File: config.mk
export PLATFORM = asap7
export DESIGN_NAME = q1_path_sequencer
export DESIGN_NICKNAME = d
export VERILOG_FILES = /design/src/rtl/q1_path_sequencer.sv
export SDC_FILE = /design/constraint.sdc
export NUM_CORES = 1
export LEC_CHECK = 0
export ABC_AREA = 1
export BUFFER_PORTS_ARGS = -buffer_cell BUFx4_ASAP7_75t_R
export CAP_MARGIN = 0
export CELL_PAD_IN_SITES_DETAIL_PLACEMENT = 0
export CELL_PAD_IN_SITES_GLOBAL_PLACEMENT = 2
export CORE_ASPECT_RATIO = 0.6
export CORE_MARGIN = 1
export CORE_UTILIZATION = 41
export CORNER = TC
export CTS_BUF_LIST = BUFx16f_ASAP7_75t_R
export DETAILED_ROUTE_END_ITERATION = 10
export PLACE_DENSITY_LB_ADDON = 0.1
export SYNTH_ARGS = -nofsm -noshare
export SYNTH_HDL_FRONTEND = slang
export SYNTH_SLANG_ARGS = --single-unit
File: constraint.sdc
# times in ps, capacitances in fF
create_clock -name clk -period 650 [get_ports clk]
set_input_delay 32.5 -clock clk [delete_from_list [all_inputs] [get_ports clk]]
set_output_delay 32.5 -clock clk [all_outputs]
set_load 3 [all_outputs]
File: src/rtl/q1_path_sequencer.sv
// Drives q1's 2-bit input to walk it along the shortest legal path to a requested state.
// Optional `STATE_CHECK_EN: compare q1's observed state to the shadow model and resync on mismatch.
module q1_path_sequencer #(
  parameter int TIMEOUT = 5
) (
  input  logic       clk,
  input  logic       reset,
  input  logic       req_valid,
  input  logic [2:0] req_target,
  output logic       req_ready,
  output logic [1:0] fsm_in,
  input  logic [2:0] fsm_state,
  output logic       done,
  output logic [1:0] hops,
  output logic       err
);

  localparam logic [2:0] ST_A = 3'd0;
  localparam logic [2:0] ST_B = 3'd1;
  localparam logic [2:0] ST_C = 3'd2;
  localparam logic [2:0] ST_D = 3'd3;
  localparam logic [2:0] ST_E = 3'd4;
  localparam logic [2:0] TIMEOUT_C = 3'(TIMEOUT);

  typedef enum logic [1:0] {IDLE, RUN, DONE} ctrl_t;

  ctrl_t      r_ctrl, w_ctrl_next;
  logic [2:0] r_shadow, w_shadow_next;
  logic [2:0] r_tgt, w_tgt_next;
  logic [2:0] r_cnt, w_cnt_next;
  logic [1:0] r_hops, w_hops_next;
  logic       r_err, w_err_next;
  logic [1:0] w_fsm_in;
  logic [2:0] w_pred;
  logic       w_mismatch;

  // Codes not listed for a state leave q1 where it is.
  function automatic logic [2:0] f_next(input logic [2:0] s, input logic [1:0] c);
    f_next = s;
    case (s)
      ST_A: if (c == 2'b01) f_next = ST_B; else if (c == 2'b10) f_next = ST_D;
      ST_B: if (c == 2'b00) f_next = ST_A;
      ST_C: if (c == 2'b11) f_next = ST_B; else if (c == 2'b01) f_next = ST_E;
      ST_D: if (c == 2'b00) f_next = ST_C;
      ST_E: if (c == 2'b11) f_next = ST_D;
      default: f_next = s;
    endcase
  endfunction

  function automatic logic [1:0] f_hold(input logic [2:0] s);
    f_hold = (s == ST_A) ? 2'b11 : 2'b00;
  endfunction

  function automatic logic [1:0] f_hop(input logic [2:0] s, input logic [2:0] t);
    f_hop = 2'b00;
    case (s)
      ST_A:    f_hop = (t == ST_B) ? 2'b01 : 2'b10;
      ST_C:    f_hop = (t == ST_A || t == ST_B) ? 2'b11 : 2'b01;
      ST_E:    f_hop = 2'b11;
      default: f_hop = 2'b00;
    endcase
  endfunction

`ifdef STATE_CHECK_EN
  assign w_mismatch = (fsm_state != r_shadow);
`else
  logic w_unused_state;
  assign w_unused_state = ^fsm_state;
  assign w_mismatch     = 1'b0;
`endif

  // Hop only while short of the target; a resync can land the shadow on it mid-RUN.
  assign w_fsm_in = (r_ctrl == RUN && r_shadow != r_tgt) ? f_hop(r_shadow, r_tgt)
                                                          : f_hold(r_shadow);
  assign w_pred   = f_next(r_shadow, w_fsm_in);

  always_comb begin
    w_ctrl_next   = r_ctrl;
    w_shadow_next = w_mismatch ? fsm_state : w_pred;
    w_tgt_next    = r_tgt;
    w_cnt_next    = r_cnt;
    w_hops_next   = r_hops;
    w_err_next    = w_mismatch;
    case (r_ctrl)
      IDLE: begin
        if (req_valid) begin
          if (req_target > ST_E) begin
            w_err_next = 1'b1;
          end else begin
            w_tgt_next = req_target;
            w_cnt_next = 3'd0;
            if (!w_mismatch && req_target == w_pred) begin
              w_ctrl_next = DONE;
              w_hops_next = 2'd0;
            end else begin
              w_ctrl_next = RUN;
            end
          end
        end
      end
      RUN: begin
        w_cnt_next = r_cnt + 3'd1;
        if (!w_mismatch && (w_pred == r_tgt || r_shadow == r_tgt)) begin
          w_ctrl_next = DONE;
          w_hops_next = w_cnt_next[1:0];
        end else if (w_cnt_next >= TIMEOUT_C) begin
          w_err_next  = 1'b1;
          w_ctrl_next = IDLE;
        end
      end
      DONE:    w_ctrl_next = IDLE;
      default: w_ctrl_next = IDLE;
    endcase
  end

  always_ff @(posedge clk or posedge reset) begin
    if (reset) begin
      r_ctrl   <= IDLE;
      r_shadow <= ST_A;
      r_tgt    <= ST_A;
      r_cnt    <= 3'd0;
      r_hops   <= 2'd0;
      r_err    <= 1'b0;
    end else begin
      r_ctrl   <= w_ctrl_next;
      r_shadow <= w_shadow_next;
      r_tgt    <= w_tgt_next;
      r_cnt    <= w_cnt_next;
      r_hops   <= w_hops_next;
      r_err    <= w_err_next;
    end
  end

  assign fsm_in    = w_fsm_in;
  assign req_ready = (r_ctrl == IDLE) && !reset;
  assign done      = (r_ctrl == DONE);
  assign hops      = r_hops;
  assign err       = r_err;

endmodule

==> results of run 1 <==
==> kinds of logic (layout without fill, tap and decap cells) <==
group	Yosys count	after routing	synth area share
XOR/XNOR	10	10	0.0884
AND/OR/NAND/NOR	58	58	0.311
AO/OA/AOI/OAI	37	37	0.224
other	1	14	0.00231
flip-flops	14	14	0.280
buffers and inverters	33	46	0.0945
==> flip-flops by register name, summed over array words and instances (netlist names) <==
signal    cells
r_ctrl        2
hops          2
r_cnt         3
r_shadow      3
r_tgt         3
err           1
==> layer usage <==
layer / vias up / global-route usage
M4: 11 / 0.0249
M2: 707 / 0.163
M3: 43 / 0.0989
M5: 0 / 0.0137
M6: 0 / 0
M1: 509 / -
M7: - / 0
==> path summary, 6_finish.rpt <==
path / cells past startpoint / slack (ps) / to / start
worst min register to register: 1 / 67 / r_cnt[2] / r_cnt[2]
worst min-delay path: 2 / 31 / r_tgt[0] / req_target[0]
min in group asynchronous: 2 / 35 / r_cnt[2] / reset
worst max register to register: 13 / 230 / hops[0] / r_shadow[2]
max in group asynchronous: 2 / 591 / r_shadow[1] / reset
worst max-delay path: 13 / 230 / hops[0] / r_shadow[2]
==> placed cells by master, fill, tap and decap left out <==
master and count:
OA21x2 2, AOI22x1 1, TIEHIx1 14, INVx1 27, XOR2x1 5, XOR2x2 3, NAND2x2 2, OA211x2 1
OR3x1 1, OAI22x1 2, NOR2x1 20, DFFASRHQNx1 14, AND3x1 1, AO21x1 5, NAND2x1 22, INVx2 3
AOI21x1 11, AND2x2 2, NAND3x1 7, OAI21x1 14, NOR2x2 1, AO22x1 1, INVx4 1, XNOR2x2 2
NOR3x1 2, BUFx16f 3, BUFx4 12
==> critical path, cell delays in order, from the launching register on <==
cell	delay [ps]
DFFASRHQNx1	99
INVx4	29
NOR2x1	23
NAND2x1	39
INVx2	19
AOI21x1	17
NOR2x1	19
OAI21x1	37
NAND2x1	23
XOR2x1	19
OAI21x1	16
NAND2x1	25
OAI21x1	16
NAND2x1	16
==> final cells by class <==
type	instances	area, um2	area share
flip-flops and latches	14	5.31	0.236
clock inverters	1	0.0583	0.00259
tie cells	14	0.612	0.0272
inverters	30	1.39	0.0616
repair buffers	12	1.22	0.0545
multi-input cells	105	11.8	0.526
well taps	38	1.11	0.0493
clock buffers	3	0.962	0.0428
==> per-stage QoR <==
step	hold slack, ps	worst slack, ps	instances	area [um2]	utilization
floorplan	41.2	272	166	19.5	-
global placement	64.8	235	213	21.5	0.478
detailed placement	66.2	229	213	21.5	0.478
CTS	30.3	232	217	22.5	0.501
global route	30.6	213	217	22.5	0.501
finish	31.1	230	217	22.5	0.501
==> Yosys cell counts <==
master | n | area (um2)
XOR2x1 | 5 | 0.875
BUFx6f | 2 | 0.292
OA211x2 | 1 | 0.117
OAI21x1 | 14 | 1.63
NAND2x2 | 2 | 0.292
NAND2x1 | 22 | 1.92
BUFx4f | 1 | 0.117
AOI22x1 | 1 | 0.146
AO22x1 | 1 | 0.131
XOR2x2 | 3 | 0.481
AO21x1 | 5 | 0.437
NAND3x1 | 7 | 1.12
XNOR2x2 | 2 | 0.321
AND2x2 | 2 | 0.175
OR3x1 | 1 | 0.0875
NOR3x1 | 2 | 0.321
DFFASRHQNx1 | 14 | 5.31
AND3x1 | 1 | 0.0875
OAI22x1 | 2 | 0.292
TIEHIx1 | 1 | 0.0437
NOR2x1 | 20 | 1.75
INVx1 | 27 | 1.18
NOR2x2 | 1 | 0.146
INVx4 | 1 | 0.0875
OA21x2 | 2 | 0.204
AOI21x1 | 11 | 1.28
INVx2 | 2 | 0.117
==> impl_results.md, run 1 <==
- M4 wire length: 28 um
- Crit path capture type: flop
- ANT cells: 0
- CP max FO: 7
- Maximum root-to-sink buffer count: 2
- Final setup fails: 0
- Outcome: finished clean
- Final net count: 189
- Die Footprint: 78.4 um2
- Maximum capacitance violations: 0
- Core Rows: 19
- Syn avg cell area: 0.124 um2
- Number of global-route vias before repair: 1179
- Final Hold Vio Count: 0
- Worst skew pair latency: 36 ps
- Pre-antenna DRT Iters: 4
- Setup CP Type: flop to flop
- Global-route wire length before repair: 571 um
- Tmin final: 420 ps
- CTS tree: built
- Die Y: 7.27 um
- GRT overflow: 0
- Yosys Warn Count: 1
- Max layer used: M5
- Skew final: 1.90 ps
- Clk slew on worst S/H paths: 9 ps
- RePlAce Congestion: 0.560
- CP Data Arrival Time: 437 ps
- RSZ-0062 raised after global routing: false
- Detailed-route DRC error count: 0
- CORE AREA: 44.9 um2
- Routed WL per cell: 1.64 um
- Post-DP HPWL: 301 um
- Setup TNS: 0 ps
- Worst hold path class: input port to flop
- Depth of the CTS H-tree: 1
- Drt total wl: 356 um
- Mapped cell area: 19.0 um2
- Largest net degree at the start of global routing: 16
- Gate Count Post-Synth: 153
- Port buffer count: 12
- Post-CTS sizing: 0
- Tot GR Track Use: 0.0609
- Post-synth cell types: 27
- Final period utilization: 0.646
- Starting Density: 0.423
- Via count: 1270
- CP Launch Type: flop
- Slew of the pin with the lowest slew margin: 132 ps
- CTS Buf Count: 3
- Vias/cell: 5.85
- M2 WL: 177 um
- Fmax achieved: 2380 MHz
- #FFs+latches synth: 14
- M3 wire length: 140 um
- CTS Hold Bufs: 0
- Clk root buf: BUFx16f
- Rel. slew slack: 0.588
- Share of layout cells above drive strength 1: 0.179
- Setup bufs post-CTS: 0
- IO Pins: 16
- Clock sink total: 14
- Area delta synth->final: 18.5%
- CP required: 667 ps
- # fillers: 257
- Chip width: 10.8 um
- Routed Antenna Nets: 0
- First DRT Iteration DRCs: 22
- Fin. max-slew vios: 0
- Post-synthesis sequential area ratio: 0.280
Power of run 1 is left out: the tool's default activity adds up to more than one toggle a clock period on the data nets, which glitch-free logic cannot reach.
==> run 2: changes to the inputs <==
--- a/config.mk
+++ b/config.mk
@@ -5,14 +5,14 @@
 export SDC_FILE = /design/constraint.sdc
 export NUM_CORES = 1
 export LEC_CHECK = 0
-export ABC_AREA = 1
+export ABC_AREA = 0
 export BUFFER_PORTS_ARGS = -buffer_cell BUFx4_ASAP7_75t_R
 export CAP_MARGIN = 0
 export CELL_PAD_IN_SITES_DETAIL_PLACEMENT = 0
 export CELL_PAD_IN_SITES_GLOBAL_PLACEMENT = 2
 export CORE_ASPECT_RATIO = 0.6
 export CORE_MARGIN = 1
-export CORE_UTILIZATION = 41
+export CORE_UTILIZATION = 35
 export CORNER = TC
 export CTS_BUF_LIST = BUFx16f_ASAP7_75t_R
 export DETAILED_ROUTE_END_ITERATION = 10
==> constraint.sdc (replaced) <==
# times in ps, capacitances in fF
create_clock -name clk -period 380 [get_ports clk]
set_input_delay 19 -clock clk [delete_from_list [all_inputs] [get_ports clk]]
set_output_delay 19 -clock clk [all_outputs]
set_load 3 [all_outputs]
==> run 2 against run 1 <==
Compared with the run above: final cell count decreased by 5.5%; wire length shrank 0.28%; register-to-register slack got worse by 220 ps; hold slack worse by 14 ps; sequential cell count unchanged; die area up 2.6%; clock skew is 0.40 ps lower; global-route usage is 0.35 points lower; via count shrank 1.7%; critical path depth decreased by 5.
==> impl_results.md, run 2 <==
- CP Data Arrival Time: 401 ps (-36 ps)
- First DRT Iteration DRCs: 32 (+45%)
- Drt total wl: 355 um (-0.28%)
- Tmin final: 372 ps (-48.0 ps)
- Vias/cell: 6.09 (+4.1%)
- Slowest CP cell: DFFASRHQNx1
- RSZ-0062 raised after global routing: true
- Slew of the pin with the lowest slew margin: 125 ps (-6.46 ps)
- Clk root buf: BUFx16f
- Fmax achieved: 2690 MHz (+13%)
- Worst reg-to-reg setup slack: 8 ps (-222 ps)
- CP required: 409 ps (-258 ps)
- #FFs+latches synth: 14 (unchanged)
- Largest net degree at the start of global routing: 15 (-1)
- Yosys Warn Count: 1 (unchanged)
- R2R Path Start: r_shadow[0]
- Mapped cell area: 16.7 um2 (-12%)
- WHS Endpoint: r_tgt[2]
- Worst Hold Depth: 3 (+1)
- Rel. slew slack: 0.608 (+0.0202)
- Post-synth cell types: 36 (+33%)
- Cell repeated most along the worst path: AO221x1
- Final period utilization: 0.980 (+0.333)
- Global-route wire length before repair: 565 um (-1.1%)
- Fin. max-slew vios: 0 (unchanged)
- Routed WL per cell: 1.73 um (+5.6%)
- CP max stage delay: 75 ps (-24 ps)
- PwrDens: 22100 nW/um2
- Registers with the most flip-flops: r_cnt x3, r_shadow x3, r_tgt x3
- Outcome: finished clean
- Setup TNS: 0 ps (unchanged)
- Post-DP HPWL: 295 um (-2.2%)
- RePlAce Congestion: 0.530 (-5.4%)
- Port buffer count: 12 (unchanged)
- Commonest cells post-synth: 18 x INVx1, 14 x DFFASRHQNx1, 8 x NAND2x1
- Worst skew pair latency: 35 ps (about the same)
- Tot GR Track Use: 0.0574 (-0.00351)
- Area delta synth->final: 31.0%
- Crit path capture type: flop
- Depth of the CTS H-tree: 1 (unchanged)
- Finished Core Util: 0.483 (-0.0183)
- P_leak: 16.2 nW
- Final Hold Vio Count: 0 (unchanged)
- Core Rows: 19 (unchanged)
- Share of the synthesized area in the top cell type: 0.317 (+0.0373)
- IO Pins: 16 (unchanged)
- # fillers: 228 (-11%)
- Maximum root-to-sink buffer count: 2 (unchanged)
- Detailed-route DRC error count: 0 (unchanged)
- Maximum capacitance violations: 0 (unchanged)
- Cell breakdown of the critical path: XOR2x1 -> NOR3x1 -> OR4x1 -> AO211x2 -> AO21x1 -> AO221x1 -> AO221x1 -> AO32x1
- GRT overflow: 0 (unchanged)
- Via count: 1249 (-1.7%)
- FF-to-FF path depth: 8 (-5)
- Async S/R FF share, synth: 1.00 (unchanged)
- DP Cell Count: 199 (-6.6%)
- Total power: 0.485 mW
- Primary FF master, synth: DFFASRHQNx1
- Clk slew on worst S/H paths: 9 ps (about the same)
- CP Launch Type: flop
- Final net count: 177 (-6.3%)
- Die Y: 7.36 um (+1.2%)
- CTS tree: built
- Setup CP Type: flop to flop
- CTS Buf Count: 3 (unchanged)
- ANT cells: 0 (unchanged)
- Hold_sp: req_target[2]
- Worst hold path class: input port to flop
- Die Footprint: 80.4 um2 (+2.6%)
- Clock sink total: 14 (unchanged)
- Pre-antenna DRT Iters: 3 (-1)
- Maximum vdd drop: 0.00569 V
- Hold WS: 17.4 ps (-13.7 ps)
- Share of layout cells above drive strength 1: 0.353 (+0.175)
- Non-filler instance count after layout: 205 (-5.5%)
- Skew final: 1.50 ps (-0.399 ps)
- Top-count cell post-synth: INVx1
- Syn avg cell area: 0.136 um2 (+9.8%)
- Reg2Reg Capture Point: hops[1]
- Starting Density: 0.368 (-0.0543)
- Gate Count Post-Synth: 123 (-20%)
- Chip width: 10.9 um (+1.4%)
- Post-synthesis sequential area ratio: 0.317 (+0.0373)
- Final setup fails: 0 (unchanged)
- Routed Antenna Nets: 0 (unchanged)
- CP max FO: 5 (-2)
- CORE AREA: 45.4 um2 (+1.2%)
- Number of global-route vias before repair: 1149 (-2.5%)
- Area leader, netlist: DFFASRHQNx1
- Top cells by area, synth: DFFASRHQNx1 32%, OAI21x1 4.9%, INVx1 4.7%
- Most common cell after layout, fill and taps aside: BUFx3
- Commonest cells after routing, fill and taps aside: 20 x BUFx3, 18 x INVx1, 14 x DFFASRHQNx1, 14 x TIEHIx1, 12 x BUFx4
## run 2: cell count changes after synthesis, moves of 4 or more
cell     before  now
AND2x2        2    6
AND3x1        1    7
AOI21x1      11    1
INVx1        27   18
NAND2x1      22    8
NAND3x1       7    2
NOR2x1       20    5
OAI21x1      14    7
OR3x1         1    7
## run 2: cells by family after synthesis
| family | synth area share |
|---|---|
| other cells | 0.00261 |
| flops | 0.317 |
| buf+inv | 0.0880 |
| simple gates | 0.238 |
| xor+xnor | 0.0889 |
| compound gates | 0.266 |
## run 2: repair_timing
item                       4_1_cts  5_1_grt
hold buffers                     0        0
cloned                           0        0
pin swaps                        0        7
resized for setup                0        1
setup endpoints to repair        1        2
setup buffers                    1        1
## run 2: where the power goes
group	internal, mW	total (mW)	switching [mW]	leakage [nW]
Sequential	0.0705	0.0923	0.0217	2.40
Combinational	0.162	0.318	0.156	12.2
Clock	0.0552	0.0746	0.0194	1.59
Total	0.288	0.485	0.197	16.2
## run 2: area by class of cell
class	instances	area (um2)	area share
clock buffer	3	0.962	0.0439
clock inverter	1	0.0583	0.00266
inverter	18	0.787	0.0359
multi-input combinational	84	9.97	0.455
sequential	14	5.31	0.242
tap	38	1.11	0.0505
tie	14	0.612	0.0279
timing repair buffer	33	3.12	0.142
## run 2: layer usage
layer | global-route usage | part of all wire | wire, um
M7 | 0 | 0 | 0
M3 | 0.0925 | 0.40 | 141
M4 | 0.0188 | 0.079 | 28
M2 | 0.158 | 0.50 | 179
M5 | 0.00958 | 0.017 | 6
M6 | 0 | 0 | 0
## run 2: worst max path at each step
| stage | startpoint | end |
|---|---|---|
| 3_5_place_dp | r_shadow[0] | hops[1] |
| 5_1_grt | r_tgt[2] | hops[1] |
| 3_3_place_gp | r_shadow[0] | hops[1] |
| 6_report | r_shadow[0] | hops[1] |
| 2_1_floorplan | r_tgt[0] | hops[1] |
| 4_1_cts | r_tgt[2] | hops[1] |
## run 2: metrics by stage
stage | setup WS [ps] | instance area (um2)
after floorplan | 24.6 | 17.3
after global placement | 0.176 | 20.7
after detailed placement | -1.97 | 20.7
after CTS | 3.18 | 21.8
after global routing | -2.53 | 21.9
final | 7.77 | 21.9
## run 2: worst max-delay path, delay by kind of cell, from the launching register on
kind,cells,cell delay [ps]
xor gates and xnor gates,1,35
DFF,1,75
and+or+nand+nor,2,80
AOI/OAI and AO/OA,5,174
Note: power is estimated with default switching activity, not from simulation.
==> run 3: changes to the inputs <==
--- a/config.mk
+++ b/config.mk
@@ -6,16 +6,16 @@
 export NUM_CORES = 1
 export LEC_CHECK = 0
 export ABC_AREA = 0
-export BUFFER_PORTS_ARGS = -buffer_cell BUFx4_ASAP7_75t_R
-export CAP_MARGIN = 0
+export CAP_MARGIN = 10
 export CELL_PAD_IN_SITES_DETAIL_PLACEMENT = 0
 export CELL_PAD_IN_SITES_GLOBAL_PLACEMENT = 2
 export CORE_ASPECT_RATIO = 0.6
 export CORE_MARGIN = 1
-export CORE_UTILIZATION = 35
+export CORE_UTILIZATION = 37
 export CORNER = TC
 export CTS_BUF_LIST = BUFx16f_ASAP7_75t_R
 export DETAILED_ROUTE_END_ITERATION = 10
+export DONT_BUFFER_PORTS = 1
 export PLACE_DENSITY_LB_ADDON = 0.1
 export SYNTH_ARGS = -nofsm -noshare
 export SYNTH_HDL_FRONTEND = slang
==> run 3 against run 2 <==
Compared with the run above: clock power barely moved; register-to-register slack barely moved; critical endpoint unchanged; via count fell by 1.8%; wire length rose by 3.7%; critical path depth did not move; design area fell by 5.7%; global-route usage rose by 0.44 points; sequential cell count did not move; largest power group unchanged; final cell count fell by 5.9%.
==> impl_results.md, run 3 (synthesized netlist as in run 2, its figures left out) <==
- Detailed-route DRC error count: 0 (unchanged)
- Tot GR Track Use: 0.0618 (+0.00445)
- CP max FO: 5 (unchanged)
- CTS tree: built
- Tmin final: 371 ps (-1.36 ps)
- Net switching power: 0.193 mW (-2.3%)
- First DRT Iteration DRCs: 19 (-41%)
- Sw frac: 0.419 (+0.0131)
- Chip width: 10.7 um (-2.2%)
- Finished Core Util: 0.467 (-0.0159)
- Die Footprint: 77.0 um2 (-4.2%)
- CTS Buf Count: 3 (unchanged)
- RePlAce Congestion: 0.554 (+4.7%)
- Clk slew on worst S/H paths: 9 ps (about the same)
- Non-filler instance count after layout: 193 (-5.9%)
- Number of global-route vias before repair: 1134 (-1.3%)
- Fmax achieved: 2700 MHz (+0.37%)
- Clk root buf: BUFx16f
- Clk pwr share: 0.162 (+0.008)
- Port buffer count: 0 (-12)
- Outcome: finished clean
- Vias/cell: 6.36 (+4.3%)
- Final Instance Area: 20.7 um2 (-5.7%)
- Flop pwr share: 0.203 (+0.013)
- Pre-CTS setup slack: -1.27 ps (+0.699 ps)
- Pre-antenna DRT Iters: 3 (unchanged)
- Commonest cells after routing, fill and taps aside: 18 x INVx1, 16 x BUFx3, 14 x DFFASRHQNx1, 14 x TIEHIx1, 8 x NAND2x1
- Maximum root-to-sink buffer count: 2 (unchanged)
- Hold WS: 4.68 ps (-12.8 ps)
- Slew of the pin with the lowest slew margin: 120 ps (-4.93 ps)
- RSZ-0062 raised after global routing: true
- IO Pins: 16 (unchanged)
- GRT overflow: 0 (unchanged)
- Final setup fails: 0 (unchanged)
- Hold_sp: req_target[2]
- Core Rows: 19 (unchanged)
- Worst skew pair latency: 36 ps (about the same)
- Setup crit start: r_tgt[2]
- DP Area: 19.1 um2 (-7.5%)
- Area delta synth->final: 23.6%
- Drt total wl: 368 um (+3.7%)
- Maximum capacitance violations: 0 (unchanged)
- M2 WL: 176 um (-1.7%)
- R2R Path Start: r_tgt[2]
- Depth of the CTS H-tree: 1 (unchanged)
- # fillers: 251 (+10%)
- Setup CP Type: flop to flop
- Final net count: 165 (-6.8%)
- PwrDens: 22200 nW/um2 (+0.31%)
- ANT cells: 0 (unchanged)
- CP Launch Type: flop
- M4 wire length: 33 um (+18%)
- Worst hold path class: input port to flop
- DP Cell Count: 184 (-7.5%)
- M3 wire length: 144 um (+2.1%)
- Via count: 1227 (-1.8%)
- CP Data Arrival Time: 388 ps (-13 ps)
- Starting Density: 0.378 (+0.00921)
- Most common cell after layout, fill and taps aside: INVx1
- Largest net degree at the start of global routing: 15 (unchanged)
- Crit path capture type: flop
- Comb pwr share: 0.634 (-0.022)
- P_leak: 14.4 nW (-11%)
- Registers with the most flip-flops: r_cnt x3, r_shadow x3, r_tgt x3
- Maximum vdd drop: 0.00462 V (-19%)
- Final Hold Vio Count: 0 (unchanged)
- Clock sink total: 14 (unchanged)
- Die Y: 7.21 um (-2.0%)
- Setup WS post-layout: 9.13 ps (+1.36 ps)
- Internal power: 0.267 mW (-7.4%)
- Final period utilization: 0.976 (-0.00358)
- Post-DP HPWL: 292 um (-0.81%)
- CORE AREA: 44.3 um2 (-2.4%)
- Routed WL per cell: 1.91 um (+10%)
- Routed Antenna Nets: 0 (unchanged)
- Fin. max-slew vios: 0 (unchanged)
- Skew final: 1.37 ps (-0.131 ps)
- Global-route wire length before repair: 572 um (+1.2%)
- Rel. slew slack: 0.623 (+0.0154)
- CP required: 397 ps (-12 ps)
- Share of layout cells above drive strength 1: 0.310 (-0.0436)
-- run 3: per-stage QoR --
step,setup TNS [ps],power (mW)
5_1_grt,-0.486,0.475
6_report,0,0.459
2_1_floorplan,0,0.327
4_1_cts,0,0.455
3_3_place_gp,0,0.373
3_5_place_dp,-1.27,0.374
-- run 3: cell type report --
cell class              instances  area (um2)  share of cell area
well taps                      38        1.11              0.0536
clock buffers                   3       0.962              0.0465
repair buffers                 21        1.91              0.0923
clock inverters                 1      0.0583             0.00282
tie cells                      14       0.612              0.0296
inverters                      18       0.787              0.0381
flip-flops and latches         14        5.31               0.257
multi-input cells              84        9.94               0.481
-- run 3: final timing paths --
path / endpoint / slack, ps / cells after the start
max: hops[1] / 9 / 8
min: r_ctrl[0] / 5 / 3
max reg2reg: hops[1] / 9 / 8
min reg2reg: r_cnt[2] / 64 / 1
max in group asynchronous: r_tgt[2] / 345 / 2
min in group asynchronous: r_shadow[2] / 10 / 2
-- run 3: repair_timing --
item,4_1_cts,5_1_grt
pin swaps,0,2
gates resized for setup,0,3
endpoints found under the hold margin,16,0
hold buffers,3,0
setup endpoints to repair,1,2
setup buffers,1,1
-- run 3: power groups by stage --
stage	sequential, mW	clock [mW]	combinational [mW]
3_3_place_gp	0.0973	0	0.275
5_1_grt	0.0955	0.0767	0.303
4_1_cts	0.0938	0.0757	0.285
2_1_floorplan	0.0854	0	0.241
3_5_place_dp	0.0975	0	0.276
6_report	0.0934	0.0746	0.291
-- run 3: worst max-delay path: stages, from the launching register on --
cell	delay [ps]
DFFASRHQNx1	78
XOR2x1	35
NOR3x1	27
OR4x1	50
AO211x2	35
NAND3x1	20
AO221x1	38
AO221x1	39
AO32x1	29
-- run 3: metal layers --
metal | vias up | global-route usage | part of all wire
M4 | 11 | 0.0256 | 0.090
M2 | 686 | 0.166 | 0.48
M3 | 60 | 0.0942 | 0.39
M7 | - | 0 | 0
M1 | 470 | - | -
M6 | 0 | 0 | 0
M5 | 0 | 0.0208 | 0.038
